**src/rtl/cmd_decode_pkg.sv**
```systemverilog
// Shared definitions for the host command decoder: header layout, memory-request
// packing and the decoder state encoding.
package cmd_decode_pkg;

    // Header byte 0 layout and overall header length
    localparam logic [3:0]  CMD_SYNC_DEFAULT = 4'h5;
    localparam int unsigned CMD_B0_WR_BIT    = 0;
    localparam int unsigned CMD_B0_AINCR_BIT = 1;
    localparam int unsigned CMD_B0_WSIZE_LSB = 2;
    localparam int unsigned CMD_HDR_LEN      = 6;

    // Memory request word: {wr, aincr, wsize[1:0], wcount[7:0], addr[31:0]}
    localparam int unsigned MREQ_NBIT = 44;

    localparam logic [1:0] MREQ_WSIZE_VAL_1BYTE   = 2'd0;
    localparam logic [1:0] MREQ_WSIZE_VAL_2BYTE   = 2'd1;
    localparam logic [1:0] MREQ_WSIZE_VAL_4BYTE   = 2'd2;
    localparam logic [1:0] MREQ_WSIZE_VAL_INVALID = 2'd3;

    typedef enum logic [1:0] {
        StHdr0,
        StHdr1,
        StAddr,
        StIssue
    } state_t;

    function automatic logic [MREQ_NBIT-1:0] pack_mreq(
        input logic        wr,
        input logic        aincr,
        input logic [1:0]  wsize,
        input logic [7:0]  wcount,
        input logic [31:0] addr
    );
        return {wr, aincr, wsize, wcount, addr};
    endfunction

endpackage

```
**src/rtl/cmd_decode_if.sv**
```systemverilog
// Host rx stream, memory-request handshake and payload stream of the command
// decoder. Signal prefixes are relative to the decoder (master side).
interface cmd_decode_if;
    import cmd_decode_pkg::*;

    logic [7:0]           i_rx_data;
    logic                 i_rx_valid;
    logic                 o_rx_ready;

    logic                 o_mreq_valid;
    logic                 i_mreq_ready;
    logic [MREQ_NBIT-1:0] o_mreq;

    logic [7:0]           o_pl_data;
    logic                 o_pl_valid;
    logic                 i_pl_ready;

    logic                 o_err;

    // Decoder side
    modport master (
        input  i_rx_data, i_rx_valid, i_mreq_ready, i_pl_ready,
        output o_rx_ready, o_mreq_valid, o_mreq, o_pl_data, o_pl_valid, o_err
    );

    // Host / cmd_wb side
    modport slave (
        output i_rx_data, i_rx_valid, i_mreq_ready, i_pl_ready,
        input  o_rx_ready, o_mreq_valid, o_mreq, o_pl_data, o_pl_valid, o_err
    );

endinterface

```
**src/rtl/cmd_decode.sv**
```systemverilog
// Byte-stream command decoder: parses a 6-byte header into a memory request,
// forwards write payload to cmd_wb and stalls the host stream on reads until
// the request is acknowledged.
module cmd_decode
    import cmd_decode_pkg::*;
#(
    parameter logic [3:0]  CMD_SYNC    = CMD_SYNC_DEFAULT,
    parameter int unsigned HDR_TIMEOUT = 1000
) (
    input logic             i_clk,
    input logic             i_rst,
    cmd_decode_if.master    bus
);

    localparam int unsigned      CNT_W   = $clog2(HDR_TIMEOUT + 1);
    localparam logic [CNT_W-1:0] CNT_MAX = CNT_W'(HDR_TIMEOUT);

    state_t               state_q;
    logic                 live_q;
    logic                 wr_q;
    logic                 aincr_q;
    logic [1:0]           wsize_q;
    logic [7:0]           wcount_q;
    logic [23:0]          addr_lo_q;
    logic [1:0]           addr_idx_q;
    logic [CNT_W-1:0]     idle_cnt_q;
    logic                 mreq_valid_q;
    logic [MREQ_NBIT-1:0] mreq_q;
    logic                 err_q;

    logic                 rx_ready;
    logic                 rx_accept;
    logic                 pl_valid;
    logic [3:0]           b0_sync;
    logic [1:0]           b0_wsize;
    logic                 b0_bad;

    // Decode header byte 0 fields straight off the rx bus
    always_comb begin
        b0_sync  = bus.i_rx_data[7:4];
        b0_wsize = bus.i_rx_data[CMD_B0_WSIZE_LSB +: 2];
        b0_bad   = (b0_sync != CMD_SYNC) || (b0_wsize == MREQ_WSIZE_VAL_INVALID);
    end

    // Host ready and payload passthrough per state
    always_comb begin
        rx_ready = 1'b0;
        pl_valid = 1'b0;
        unique case (state_q)
            StHdr0, StHdr1, StAddr: rx_ready = live_q;
            StIssue: begin
                // Reads hold the host stream; writes hand it straight to cmd_wb
                if (wr_q) begin
                    rx_ready = bus.i_pl_ready;
                    pl_valid = bus.i_rx_valid;
                end
            end
            default: ;
        endcase
        rx_accept = rx_ready && bus.i_rx_valid;
    end

    // Header parser, request issue and inter-byte timeout
    always_ff @(posedge i_clk or posedge i_rst) begin
        if (i_rst) begin
            state_q      <= StHdr0;
            live_q       <= 1'b0;
            wr_q         <= 1'b0;
            aincr_q      <= 1'b0;
            wsize_q      <= 2'd0;
            wcount_q     <= 8'd0;
            addr_lo_q    <= 24'd0;
            addr_idx_q   <= 2'd0;
            idle_cnt_q   <= '0;
            mreq_valid_q <= 1'b0;
            mreq_q       <= '0;
            err_q        <= 1'b0;
        end else begin
            // live_q keeps the host stream stalled until the first edge out of reset
            live_q <= 1'b1;
            err_q  <= 1'b0;
            case (state_q)
                StHdr0: begin
                    idle_cnt_q <= '0;
                    if (rx_accept) begin
                        if (b0_bad) begin
                            err_q <= 1'b1;
                        end else begin
                            wr_q       <= bus.i_rx_data[CMD_B0_WR_BIT];
                            aincr_q    <= bus.i_rx_data[CMD_B0_AINCR_BIT];
                            wsize_q    <= b0_wsize;
                            addr_idx_q <= 2'd0;
                            state_q    <= StHdr1;
                        end
                    end
                end
                StHdr1, StAddr: begin
                    if (rx_accept) begin
                        idle_cnt_q <= '0;
                        if (state_q == StHdr1) begin
                            wcount_q <= bus.i_rx_data;
                            state_q  <= StAddr;
                        end else if (addr_idx_q == 2'd3) begin
                            mreq_q       <= pack_mreq(wr_q, aincr_q, wsize_q, wcount_q,
                                                      {bus.i_rx_data, addr_lo_q});
                            mreq_valid_q <= 1'b1;
                            state_q      <= StIssue;
                        end else begin
                            // Little-endian: shift in from the top, lowest byte ends at [7:0]
                            addr_lo_q  <= {bus.i_rx_data, addr_lo_q[23:8]};
                            addr_idx_q <= addr_idx_q + 2'd1;
                        end
                    end else if (idle_cnt_q == CNT_MAX) begin
                        // A byte on this same edge would have taken the branch above
                        idle_cnt_q <= '0;
                        err_q      <= 1'b1;
                        state_q    <= StHdr0;
                    end else begin
                        idle_cnt_q <= idle_cnt_q + CNT_W'(1);
                    end
                end
                StIssue: begin
                    idle_cnt_q <= '0;
                    if (mreq_valid_q && bus.i_mreq_ready) begin
                        mreq_valid_q <= 1'b0;
                        state_q      <= StHdr0;
                    end
                end
                default: state_q <= StHdr0;
            endcase
        end
    end

    assign bus.o_rx_ready   = rx_ready;
    assign bus.o_pl_data    = bus.i_rx_data;
    assign bus.o_pl_valid   = pl_valid;
    assign bus.o_mreq_valid = mreq_valid_q;
    assign bus.o_mreq       = mreq_q;
    assign bus.o_err        = err_q;

endmodule
```
**src/flat_wrapper.sv**
```systemverilog
// flat-port wrapper written by rule: the top's interface ports become plain ports
module cmd_decode_flat import cmd_decode_pkg::*;
#(
    parameter logic [3:0]  CMD_SYNC    = CMD_SYNC_DEFAULT,
    parameter int unsigned HDR_TIMEOUT = 1000
)
  (i_clk, i_rst, bus_i_rx_data, bus_i_rx_valid, bus_i_mreq_ready, bus_i_pl_ready, bus_o_rx_ready, bus_o_mreq_valid, bus_o_mreq, bus_o_pl_data, bus_o_pl_valid, bus_o_err);
  cmd_decode_if bus_i ();
  input logic i_clk;
  input logic i_rst;
  input wire logic [$bits(bus_i.i_rx_data)-1:0] bus_i_rx_data;
  input wire logic [$bits(bus_i.i_rx_valid)-1:0] bus_i_rx_valid;
  input wire logic [$bits(bus_i.i_mreq_ready)-1:0] bus_i_mreq_ready;
  input wire logic [$bits(bus_i.i_pl_ready)-1:0] bus_i_pl_ready;
  output wire logic [$bits(bus_i.o_rx_ready)-1:0] bus_o_rx_ready;
  output wire logic [$bits(bus_i.o_mreq_valid)-1:0] bus_o_mreq_valid;
  output wire logic [$bits(bus_i.o_mreq)-1:0] bus_o_mreq;
  output wire logic [$bits(bus_i.o_pl_data)-1:0] bus_o_pl_data;
  output wire logic [$bits(bus_i.o_pl_valid)-1:0] bus_o_pl_valid;
  output wire logic [$bits(bus_i.o_err)-1:0] bus_o_err;
  assign bus_i.i_rx_data = bus_i_rx_data;
  assign bus_i.i_rx_valid = bus_i_rx_valid;
  assign bus_i.i_mreq_ready = bus_i_mreq_ready;
  assign bus_i.i_pl_ready = bus_i_pl_ready;
  assign bus_o_rx_ready = bus_i.o_rx_ready;
  assign bus_o_mreq_valid = bus_i.o_mreq_valid;
  assign bus_o_mreq = bus_i.o_mreq;
  assign bus_o_pl_data = bus_i.o_pl_data;
  assign bus_o_pl_valid = bus_i.o_pl_valid;
  assign bus_o_err = bus_i.o_err;
  cmd_decode #(.CMD_SYNC(CMD_SYNC), .HDR_TIMEOUT(HDR_TIMEOUT)) u_core (.i_clk(i_clk), .i_rst(i_rst), .bus(bus_i));
endmodule
```
**config.mk**
```make
export PLATFORM = asap7
export DESIGN_NAME = cmd_decode_flat
export DESIGN_NICKNAME = d
export VERILOG_FILES = /design/src/rtl/cmd_decode_pkg.sv /design/src/rtl/cmd_decode_if.sv /design/src/rtl/cmd_decode.sv /design/src/flat_wrapper.sv
export SDC_FILE = /design/constraint.sdc
export NUM_CORES = 1
export LEC_CHECK = 0
export BUFFER_PORTS_ARGS = -buffer_cell BUFx2_ASAP7_75t_R
export CAP_MARGIN = 20
export CORE_MARGIN = 1.2
export CORE_UTILIZATION = 58
export CORNER = TC
export DETAILED_ROUTE_END_ITERATION = 6
export PLACE_DENSITY = 0.82
export SYNTH_ARGS = -nofsm -noshare
export SYNTH_HDL_FRONTEND = slang
export SYNTH_SLANG_ARGS = --single-unit
```
**constraint.sdc**
```tcl
# times in ps, capacitances in fF
create_clock -name i_clk -period 384 [get_ports i_clk]
set_clock_uncertainty 20 [all_clocks]
set_input_delay 76.8 -clock i_clk [delete_from_list [all_inputs] [get_ports i_clk]]
set_output_delay 76.8 -clock i_clk [all_outputs]
set_load 10 [all_outputs]
```
==> flow_summary_export.csv, run 1 <==
group,metric,value,unit
setup_path,path_cells,"BUFx3, OR4x1, NAND2x1, BUFx3",
global_routing,grt_use_total,8.11,%
die,die_h,13.0,um
power_and_ir_drop,p_sw,137,uW
yosys,synth_flop_cell,"DFFASRHQNx1",
cells_and_area,n_fill_cell,543,
place,placed_cells,642,
cells_and_area,finalInstanceArea,76.7,um^2
cells_and_area,final_util,71.4,%
yosys,ys_seq_elements,97,
setup_path,reg2reg_slack,62,ps
setup_path,reg2reg_from,"u_core.state_q[0]$_DFFE_PP0P_",
drt,wl_m2,377,um
setup_path,cp_data_arrival_time,268,ps
place,pre_cts_ws,50.5,ps
drt,dr.pass1.iters,4,
power_and_ir_drop,p_int,292,uW
die,dieArea,168,um^2
power_and_ir_drop,swShare,31.9,%
place,placed_area,74.6,um^2
setup_path,crit_path_max_incr_delay,71,ps
yosys,avgSynthCellArea,0.153,um^2
clocking,cts_inserted_buffers,9,
sta,min_period_over_period,95.0,%
drt,vias_per_cell,6.17,
drt,wl_per_cell,1.60,um
sta,fin_crit,365,ps
sta,rsz0062_at_grt,"false",
sta,worst_hold_slack,7.34,ps
cells_and_area,fin_nets,595,
setup_path,crit_type,"flip-flop to output pin",
yosys,synth_area_leaders,"DFFASRHQNx1 57%, OA21x2 11%, NAND2x1 9.7%",
drt,dr_wl_m4,106,um
global_routing,grt_pass1_vias,3770,
setup_path,cp_slowest_cell,"DFFASRHQNx1",
global_routing,overflow,0,
sta,slew_violations,0,
setup_path,cp_top_family,"flip-flops",
sta,tns,0,ps
clocking,clk_latency,70,ps
outcome,status,"finished, final reports clean",
place,port_buffers,68,
power_and_ir_drop,pwr-share-clk,38.0,%
hold_path,hold_depth,3,
yosys,yosys.area.top_type,"DFFASRHQNx1",
setup_path,crit_buf_inv,2,
cells_and_area,fin_cells,663,
yosys,postSynthCellCount,423,
clocking,cts_sinks,97,
sta,finalWorstSetupSlack,19.2,ps
cells_and_area,diodes,0,
power_and_ir_drop,p_comb_share,11.6,%
setup_path,crit_path_end_kind,"output pin",
clocking,clock_path_buffers,2,
yosys,ys_seq_area_share,56.9,%
setup_path,critPathMaxFanout,11,
yosys,synth_most_common_cell,"DFFASRHQNx1",
power_and_ir_drop,power,429,uW
global_routing,grt_max_degree,60,
clocking,h-tree-depth,3,
drt,drcViolationCount,0,
clocking,clock-root-buffer,"BUFx2",
cells_and_area,multi_input_area,23.0,um^2
setup_path,r2r_cells,8,
clocking,clkTransAtPathRegs,45,ps
hold_path,holdCritStartpoint,"bus_i_mreq_ready",
yosys,yosys_warnings,1,
die,die_w,13.0,um
hold_path,holdPathEnd,"u_core.bus.o_mreq_valid$_DFFE_PP0P_",
cells_and_area,seq_area,36.8,um^2
setup_path,rr_endpoint,"u_core.state_q[0]$_DFFE_PP0P_",
drt,detail-route-antenna-nets,0,
setup_path,required,287,ps
cells_and_area,drive_above_1_share,33.4,%
power_and_ir_drop,p_leak,58.8,nW
sta,setup-violations-final,0,
die,io_pins,69,
setup_path,crit_top_cell,"BUFx3",
global_routing,grt_pass1_wl,1780,um
drt,totalWireLength,1060,um
drt,num_vias,4091,
cells_and_area,area_delta_synth_final,18.7,%
yosys,synth_top_area_share,56.9,%
clocking,tritoncts,"done",
die,core_area,107,um^2
sta,hold_violations,0,
yosys,ys_async_sr_fraction,100,%
power_and_ir_drop,pwr_density_cell,5590,mW/mm^2
place,place.detailed.hpwl,779,um
hold_path,hold_class,"input pin to flip-flop",
power_and_ir_drop,seqPwrFrac,50.4,%
die,rows,38,
setup_path,startpoint_type,"flip-flop",
yosys,yosysUniqueCellTypes,25,
sta,fmax,2740,MHz
die,start_util,60.1,%
sta,relSlewSlack,57.1,%
yosys,synth_common_cells,"97 x DFFASRHQNx1, 72 x NAND2x1, 67 x OA21x2",
drt,initialDrtViolationCount,136,
sta,tightest_slew,137,ps
place,gp_congestion,0.558,
power_and_ir_drop,ir_drop,2.79,mV
drt,m3_length,534,um
yosys,syn_area,64.6,um^2
flow_run,maxCapViolCount,0,
power groups by stage:
stage          clock (mW)  sequential (mW)  combinational [mW]
4_1_cts             0.165            0.216              0.0493
5_1_grt             0.173            0.217              0.0528
3_3_place_gp            0            0.224              0.0485
3_5_place_dp            0            0.224              0.0489
2_1_floorplan           0            0.224              0.0408
6_report            0.163            0.216              0.0498
registers in the layout (all words and copies together), names as in the netlist:
name / flops
u_core.wr_q: 1
u_core.bus.o_mreq: 44
u_core.addr_idx_q: 2
u_core.bus.o_mreq_valid: 1
u_core.wcount_q: 8
u_core.state_q: 2
u_core.wsize_q: 2
u_core.idle_cnt_q: 10
u_core.live_q: 1
u_core.addr_lo_q: 24
u_core.bus.o_err: 1
u_core.aincr_q: 1
final cells by class:
type                            instances  share of cell area (%)
Clock buffer                           14                    1.90
Clock inverter                          2                   0.285
Inverter                               61                    3.52
Multi-Input combinational cell        236                    30.0
Sequential cell                        97                    47.9
Tap cell                               76                    2.89
Tie cell                               98                    5.59
Timing Repair Buffer                   79                    7.92
worst register-to-register path: cells and delay by family, from the launching register on:
family,cells,stage delay (ps)
DFF,1,62
buffers and inverters,4,108
AOI/OAI and AO/OA,2,41
and+or+nand+nor,2,79
layer usage:
metal	share of wire [%]	track usage (%)	vias to the layer above
M1	-	-	1552
M2	36	18.7	2240
M3	50	16.0	246
M4	10	2.19	53
M5	3.8	3.19	0
M6	0	0	0
M7	0	0	-
cells by family (layout without fill, tap and decap cells):
kind of cell           count (synthesis)  count (layout)  synth area share [%]
AO/OA/AOI/OAI                         98              98                  15.9
XOR/XNOR                               3               3                 0.767
buffers and inverters                 89             156                  7.45
flip-flops                            97              97                  56.9
other                                  1              98                0.0677
AND/OR/NAND/NOR                      135             135                  18.9
layout by cell type, fill, tap and decap left out, types with 3 or more instances in the layout:
| cell | count |
|---|---|
| NAND2x1 | 72 |
| AOI21x1 | 18 |
| BUFx2 | 79 |
| AND4x1 | 3 |
| TIEHIx1 | 98 |
| BUFx6f | 3 |
| OR5x1 | 3 |
| AND5x1 | 4 |
| AND2x2 | 17 |
| OR3x1 | 5 |
| BUFx8 | 3 |
| OR2x2 | 13 |
| INVx1 | 60 |
| AO21x1 | 9 |
| OA21x2 | 67 |
| AND3x1 | 10 |
| NOR2x1 | 4 |
| DFFASRHQNx1 | 97 |
| BUFx3 | 7 |
worst max-delay path by stage:
stage | start | endpoint | slack (ps) | cells after the start
final | u_core.state_q[1]$_DFFE_PP0P_ | bus_o_rx_ready | 19 | 4
after floorplan | i_rst | u_core.addr_idx_q[0]$_DFFE_PP0P_ | 30 | 1
after global routing | u_core.state_q[1]$_DFFE_PP0P_ | bus_o_rx_ready | 5 | 4
after detailed placement | u_core.state_q[0]$_DFFE_PP0P_ | u_core.state_q[0]$_DFFE_PP0P_ | 51 | 6
after CTS | u_core.state_q[0]$_DFFE_PP0P_ | bus_o_rx_ready | 5 | 3
after global placement | u_core.state_q[0]$_DFFE_PP0P_ | u_core.state_q[0]$_DFFE_PP0P_ | 58 | 6
timing repair:
action                                  4_1_cts  5_1_grt
setup buffers                                 0        3
gates resized for setup                       0        1
hold buffers                                  1        1
hold endpoints to repair                     26        1
endpoints found under the setup margin        0        1
Note: power is estimated with default switching activity, not from simulation.
==> run 2: changes to the inputs <==
--- a/config.mk
+++ b/config.mk
@@ -11,6 +11,7 @@
 export CORE_UTILIZATION = 58
 export CORNER = TC
 export DETAILED_ROUTE_END_ITERATION = 6
+export GPL_TIMING_DRIVEN = 0
 export PLACE_DENSITY = 0.82
 export SYNTH_ARGS = -nofsm -noshare
 export SYNTH_HDL_FRONTEND = slang
==> constraint.sdc (replaced) <==
# times in ps, capacitances in fF
create_clock -name i_clk -period 405 [get_ports i_clk]
set_clock_uncertainty 20 [all_clocks]
set_input_delay 81 -clock i_clk [delete_from_list [all_inputs] [get_ports i_clk]]
set_output_delay 81 -clock i_clk [all_outputs]
set_load 10 [all_outputs]
==> flow_summary_export.csv, run 2 (synthesized netlist as in run 1, its figures left out) <==
group,metric,value,unit
cells_and_area,final_util,73.2,%
die,io_pins,69,
cells_and_area,area_delta_synth_final,21.7,%
sta,fmax,2570,MHz
global_routing,grt_pass1_vias,4008,
place,pre_cts_ws,89.2,ps
setup_path,cp_data_arrival_time,289,ps
power_and_ir_drop,ir_drop,2.23,mV
global_routing,grt_max_degree,44,
sta,tightest_slew,69.7,ps
die,die_h,13.0,um
drt,dr_wl_m4,116,um
drt,wl_per_cell,1.70,um
cells_and_area,largest_reg_flops,44,
clocking,clock_path_buffers,2,
power_and_ir_drop,pwr_density_cell,5200,mW/mm^2
sta,slew_violations,0,
clocking,cts_inserted_buffers,9,
die,start_util,60.1,%
clocking,h-tree-depth,3,
place,place.detailed.hpwl,878,um
cells_and_area,final_cell_mix,"98 x BUFx2, 98 x TIEHIx1, 97 x DFFASRHQNx1",
power_and_ir_drop,p_leak,61.7,nW
cells_and_area,drive_above_1_share,35.6,%
place,gp_congestion,0.575,
clocking,tritoncts,"done",
drt,initialDrtViolationCount,108,
drt,detail-route-antenna-nets,0,
sta,relSlewSlack,78.2,%
sta,setup-violations-final,0,
die,die_w,13.0,um
sta,hold_violations,0,
die,rows,38,
sta,rsz0062_at_grt,"false",
drt,vias_per_cell,6.24,
drt,totalWireLength,1160,um
die,core_area,107,um^2
place,port_buffers,67,
clocking,cts_sinks,97,
setup_path,required,304,ps
global_routing,overflow,0,
drt,dr.pass1.iters,3,
cells_and_area,fin_nets,615,
setup_path,crit_path_end_kind,"output pin",
cells_and_area,multi_input_area,23.0,um^2
setup_path,crit_type,"flip-flop to output pin",
setup_path,critPathMaxFanout,10,
clocking,clk_latency,70,ps
sta,fin_crit,390,ps
drt,drcViolationCount,0,
global_routing,grt_use_total,8.86,%
hold_path,hold_class,"input pin to asynchronous set/reset pin",
die,dieArea,168,um^2
flow_run,maxCapViolCount,0,
clocking,clock-root-buffer,"BUFx2",
drt,num_vias,4265,
outcome,status,"finished, final reports clean",
clocking,clkTransAtPathRegs,44,ps
setup_path,startpoint_type,"flip-flop",
sta,finalWorstSetupSlack,15.5,ps
drt,wl_m2,405,um
cells_and_area,finalInstanceArea,78.7,um^2
drt,m3_length,603,um
global_routing,grt_pass1_wl,1920,um
place,placed_area,76.9,um^2
sta,min_period_over_period,96.2,%
cells_and_area,n_fill_cell,554,
cells_and_area,seq_area,36.8,um^2
cells_and_area,diodes,0,
## run 2: worst paths after layout
path	start	to	slack [ps]	cells after the start
max	u_core.state_q[1]$_DFFE_PP0P_	bus_o_rx_ready	15	5
min reg2reg	u_core.addr_lo_q[3]$_DFFE_PP0P_	u_core.addr_lo_q[3]$_DFFE_PP0P_	37	1
max reg2reg	u_core.state_q[1]$_DFFE_PP0P_	u_core.wcount_q[1]$_DFFE_PP0P_	93	7
min	i_rst	u_core.bus.o_mreq[35]$_DFFE_PP0P_	9	3
min in group i_clk	bus_i_mreq_ready	u_core.bus.o_mreq_valid$_DFFE_PP0P_	12	3
max in group asynchronous	i_rst	u_core.bus.o_mreq[14]$_DFFE_PP0P_	239	5
## run 2: power breakdown
group	switching [mW]	leakage [nW]	internal [mW]
Sequential	0.00756	15.9	0.198
Combinational	0.0317	43.9	0.0188
Clock	0.0924	1.92	0.0611
## run 2: per-layer routing
layer | vias to the layer above | global-route usage, % | share of wire, %
M2 | 2361 | 19.8 | 35
M5 | 0 | 2.85 | 3.3
M1 | 1591 | - | -
M4 | 58 | 2.57 | 10
M7 | - | 0 | 0
M3 | 255 | 18.3 | 52
M6 | 0 | 0 | 0
## run 2: worst max-delay path: stages (launching register included)
cell,delay [ps]
DFFASRHQNx1,73
BUFx2,41
NOR2x1,21
OR2x2,28
NAND2x1,15
BUFx2,39
## run 2: cell type report
class,instances,share of cell area [%]
sequential,97,46.7
multi-input combinational,236,29.2
timing repair buffer,71,7.53
tie,98,5.45
inverter,61,3.43
tap,76,2.82
buffer,28,2.72
clock buffer,13,1.76
clock inverter,3,0.315
## run 2: stage by stage
step                      total power, mW  hold slack (ps)  cells  setup TNS, ps
final                               0.409             8.85    683              0
after CTS                           0.410             8.38    682              0
after global routing                0.422             5.43    683              0
after global placement              0.260             40.0    663          -2449
after floorplan                     0.251             38.2    520              0
after detailed placement            0.262             40.3    665              0
## run 2: repair_timing
item | CTS | global route
setup endpoints to repair | 0 | 1
hold buffers | 1 | 0
gates resized for setup | 0 | 0
setup buffers | 0 | 1
endpoints found under the hold margin | 15 | 0
==> run 3: changes to the inputs <==
--- a/config.mk
+++ b/config.mk
@@ -7,6 +7,7 @@
 export LEC_CHECK = 0
 export BUFFER_PORTS_ARGS = -buffer_cell BUFx2_ASAP7_75t_R
 export CAP_MARGIN = 20
+export CORE_ASPECT_RATIO = 1.25
 export CORE_MARGIN = 1.2
 export CORE_UTILIZATION = 58
 export CORNER = TC
==> flow_summary_export.csv, run 3 (synthesized netlist as in run 1, its figures left out) <==
group,metric,value,unit
die,core_area,109,um^2
cells_and_area,final_cell_mix,"98 x TIEHIx1, 97 x DFFASRHQNx1, 89 x BUFx2",
place,port_buffers,67,
clocking,cts_sinks,97,
die,rows,43,
setup_path,crit_type,"flip-flop to output pin",
sta,tns,0,ps
clocking,clock_path_buffers,2,
sta,fmax,2600,MHz
die,dieArea,168,um^2
cells_and_area,largest_reg_flops,44,
cells_and_area,area_delta_synth_final,22.3,%
setup_path,rr_endpoint,"u_core.wcount_q[1]$_DFFE_PP0P_",
setup_path,r2r_cells,7,
cells_and_area,diodes,0,
die,io_pins,69,
place,place.detailed.hpwl,898,um
setup_path,crit_path_end_kind,"output pin",
sta,hold_violations,0,
global_routing,grt_max_degree,49,
clocking,clk_latency,67,ps
global_routing,overflow,0,
power_and_ir_drop,p_leak,61.8,nW
setup_path,required,304,ps
power_and_ir_drop,ir_drop,2.50,mV
drt,vias_per_cell,6.21,
sta,relSlewSlack,71.7,%
place,gp_congestion,0.539,
cells_and_area,drive_above_1_share,35.4,%
die,die_h,14.2,um
clocking,h-tree-depth,3,
setup_path,reg2reg_from,"u_core.state_q[1]$_DFFE_PP0P_",
drt,dr.pass1.iters,4,
power_and_ir_drop,pwr_density_cell,5490,mW/mm^2
drt,drcViolationCount,0,
power_and_ir_drop,power,434,uW
setup_path,startpoint_type,"flip-flop",
clocking,cts_inserted_buffers,9,
die,start_util,59.2,%
outcome,status,"finished, final reports clean",
sta,setup-violations-final,0,
clocking,tritoncts,"done",
setup_path,critPathMaxFanout,10,
sta,min_period_over_period,94.9,%
flow_run,maxCapViolCount,0,
clocking,postCtsSetupBuffers,0,
drt,wl_per_cell,1.70,um
drt,initialDrtViolationCount,128,
sta,slew_violations,0,
drt,detail-route-antenna-nets,0,
drt,totalWireLength,1180,um
global_routing,grt_pass1_wl,1940,um
setup_path,reg2reg_slack,95,ps
sta,rsz0062_at_grt,"false",
clocking,clock-root-buffer,"BUFx4",
global_routing,grt_use_total,9.01,%
clocking,postCtsHoldBufs,0,
sta,tightest_slew,90.4,ps
clocking,clkTransAtPathRegs,27,ps
global_routing,grt_pass1_vias,4031,
drt,num_vias,4288,
clocking,post_cts_resized,0,
hold_path,hold_class,"input pin to asynchronous set/reset pin",
cells_and_area,final_common_cell,"TIEHIx1",
die,die_w,11.8,um
setup_path,cp_data_arrival_time,284,ps
cells_and_area,fin_nets,613,
sta,fin_crit,385,ps
run 3: changes by cell type in the layout (fill, tap and decap cells not counted), moves of 2 or more:
cell and delta:
BUFx2 -9, BUFx4 +9, BUFx10 +2, BUFx8 -2
INVx3 -2
run 3: routing by layer:
| metal | routed length, um | part of all wire [%] | vias to the layer above | GRT usage (%) |
|---|---|---|---|---|
| M1 | - | - | 1588 | - |
| M2 | 384 | 33 | 2358 | 19.0 |
| M3 | 629 | 53 | 285 | 19.0 |
| M4 | 117 | 9.9 | 57 | 2.92 |
| M5 | 47 | 4.0 | 0 | 3.24 |
| M6 | 0 | 0 | 0 | 0 |
| M7 | 0 | 0 | - | 0 |
run 3: how the worst max path moves through the flow:
stage               slack, ps                     startpoint  cells after the start                                 to
floorplan                  47                          i_rst                      1   u_core.addr_idx_q[0]$_DFFE_PP0P_
global placement          -30                          i_rst                      2  u_core.bus.o_mreq[18]$_DFFE_PP0P_
detailed placement         89                 bus_i_rx_valid                      8     u_core.wcount_q[1]$_DFFE_PP0P_
CTS                        20  u_core.state_q[1]$_DFFE_PP0P_                      5                     bus_o_rx_ready
global route                9  u_core.state_q[1]$_DFFE_PP0P_                      5                     bus_o_rx_ready
finish                     20  u_core.state_q[1]$_DFFE_PP0P_                      5                     bus_o_rx_ready
run 3: layout make-up:
type / instances / area (um^2)
fill: 570 / 30.1
inverter: 61 / 2.70
timing repair buffer: 69 / 5.64
sequential: 97 / 36.8
tap: 86 / 2.51
clock buffer: 14 / 1.78
clock inverter: 2 / 0.190
multi-input combinational: 236 / 23.0
buffer: 28 / 2.14
tie: 98 / 4.29
run 3: per-stage QoR:
| step | cell area [um^2] | worst slack [ps] | hold slack [ps] | std cells | utilization [%] |
|---|---|---|---|---|---|
| floorplan | 68.9 | 47.1 | 38.2 | 520 | - |
| global placement | 76.3 | -29.6 | 39.8 | 673 | 69.9 |
| detailed placement | 77.0 | 88.9 | 40.3 | 675 | 70.6 |
| CTS | 79.0 | 20.3 | 7.19 | 691 | 72.4 |
| global route | 79.0 | 8.94 | 4.14 | 691 | 72.4 |
| finish | 79.0 | 20.5 | 5.84 | 691 | 72.4 |
run 3: power breakdown:
group / total (mW) / internal, mW / switching [mW]
Sequential: 0.206 / 0.199 / 0.00768
Combinational: 0.0503 / 0.0183 / 0.0320
Clock: 0.177 / 0.0844 / 0.0930
Total: 0.434 / 0.301 / 0.133
run 3: critical path, cell delays in order (launching register included):
cell and delay [ps]:
DFFASRHQNx1 71, BUFx2 41, NOR2x1 21, OR2x2 28, NAND2x1 16, BUFx2 40
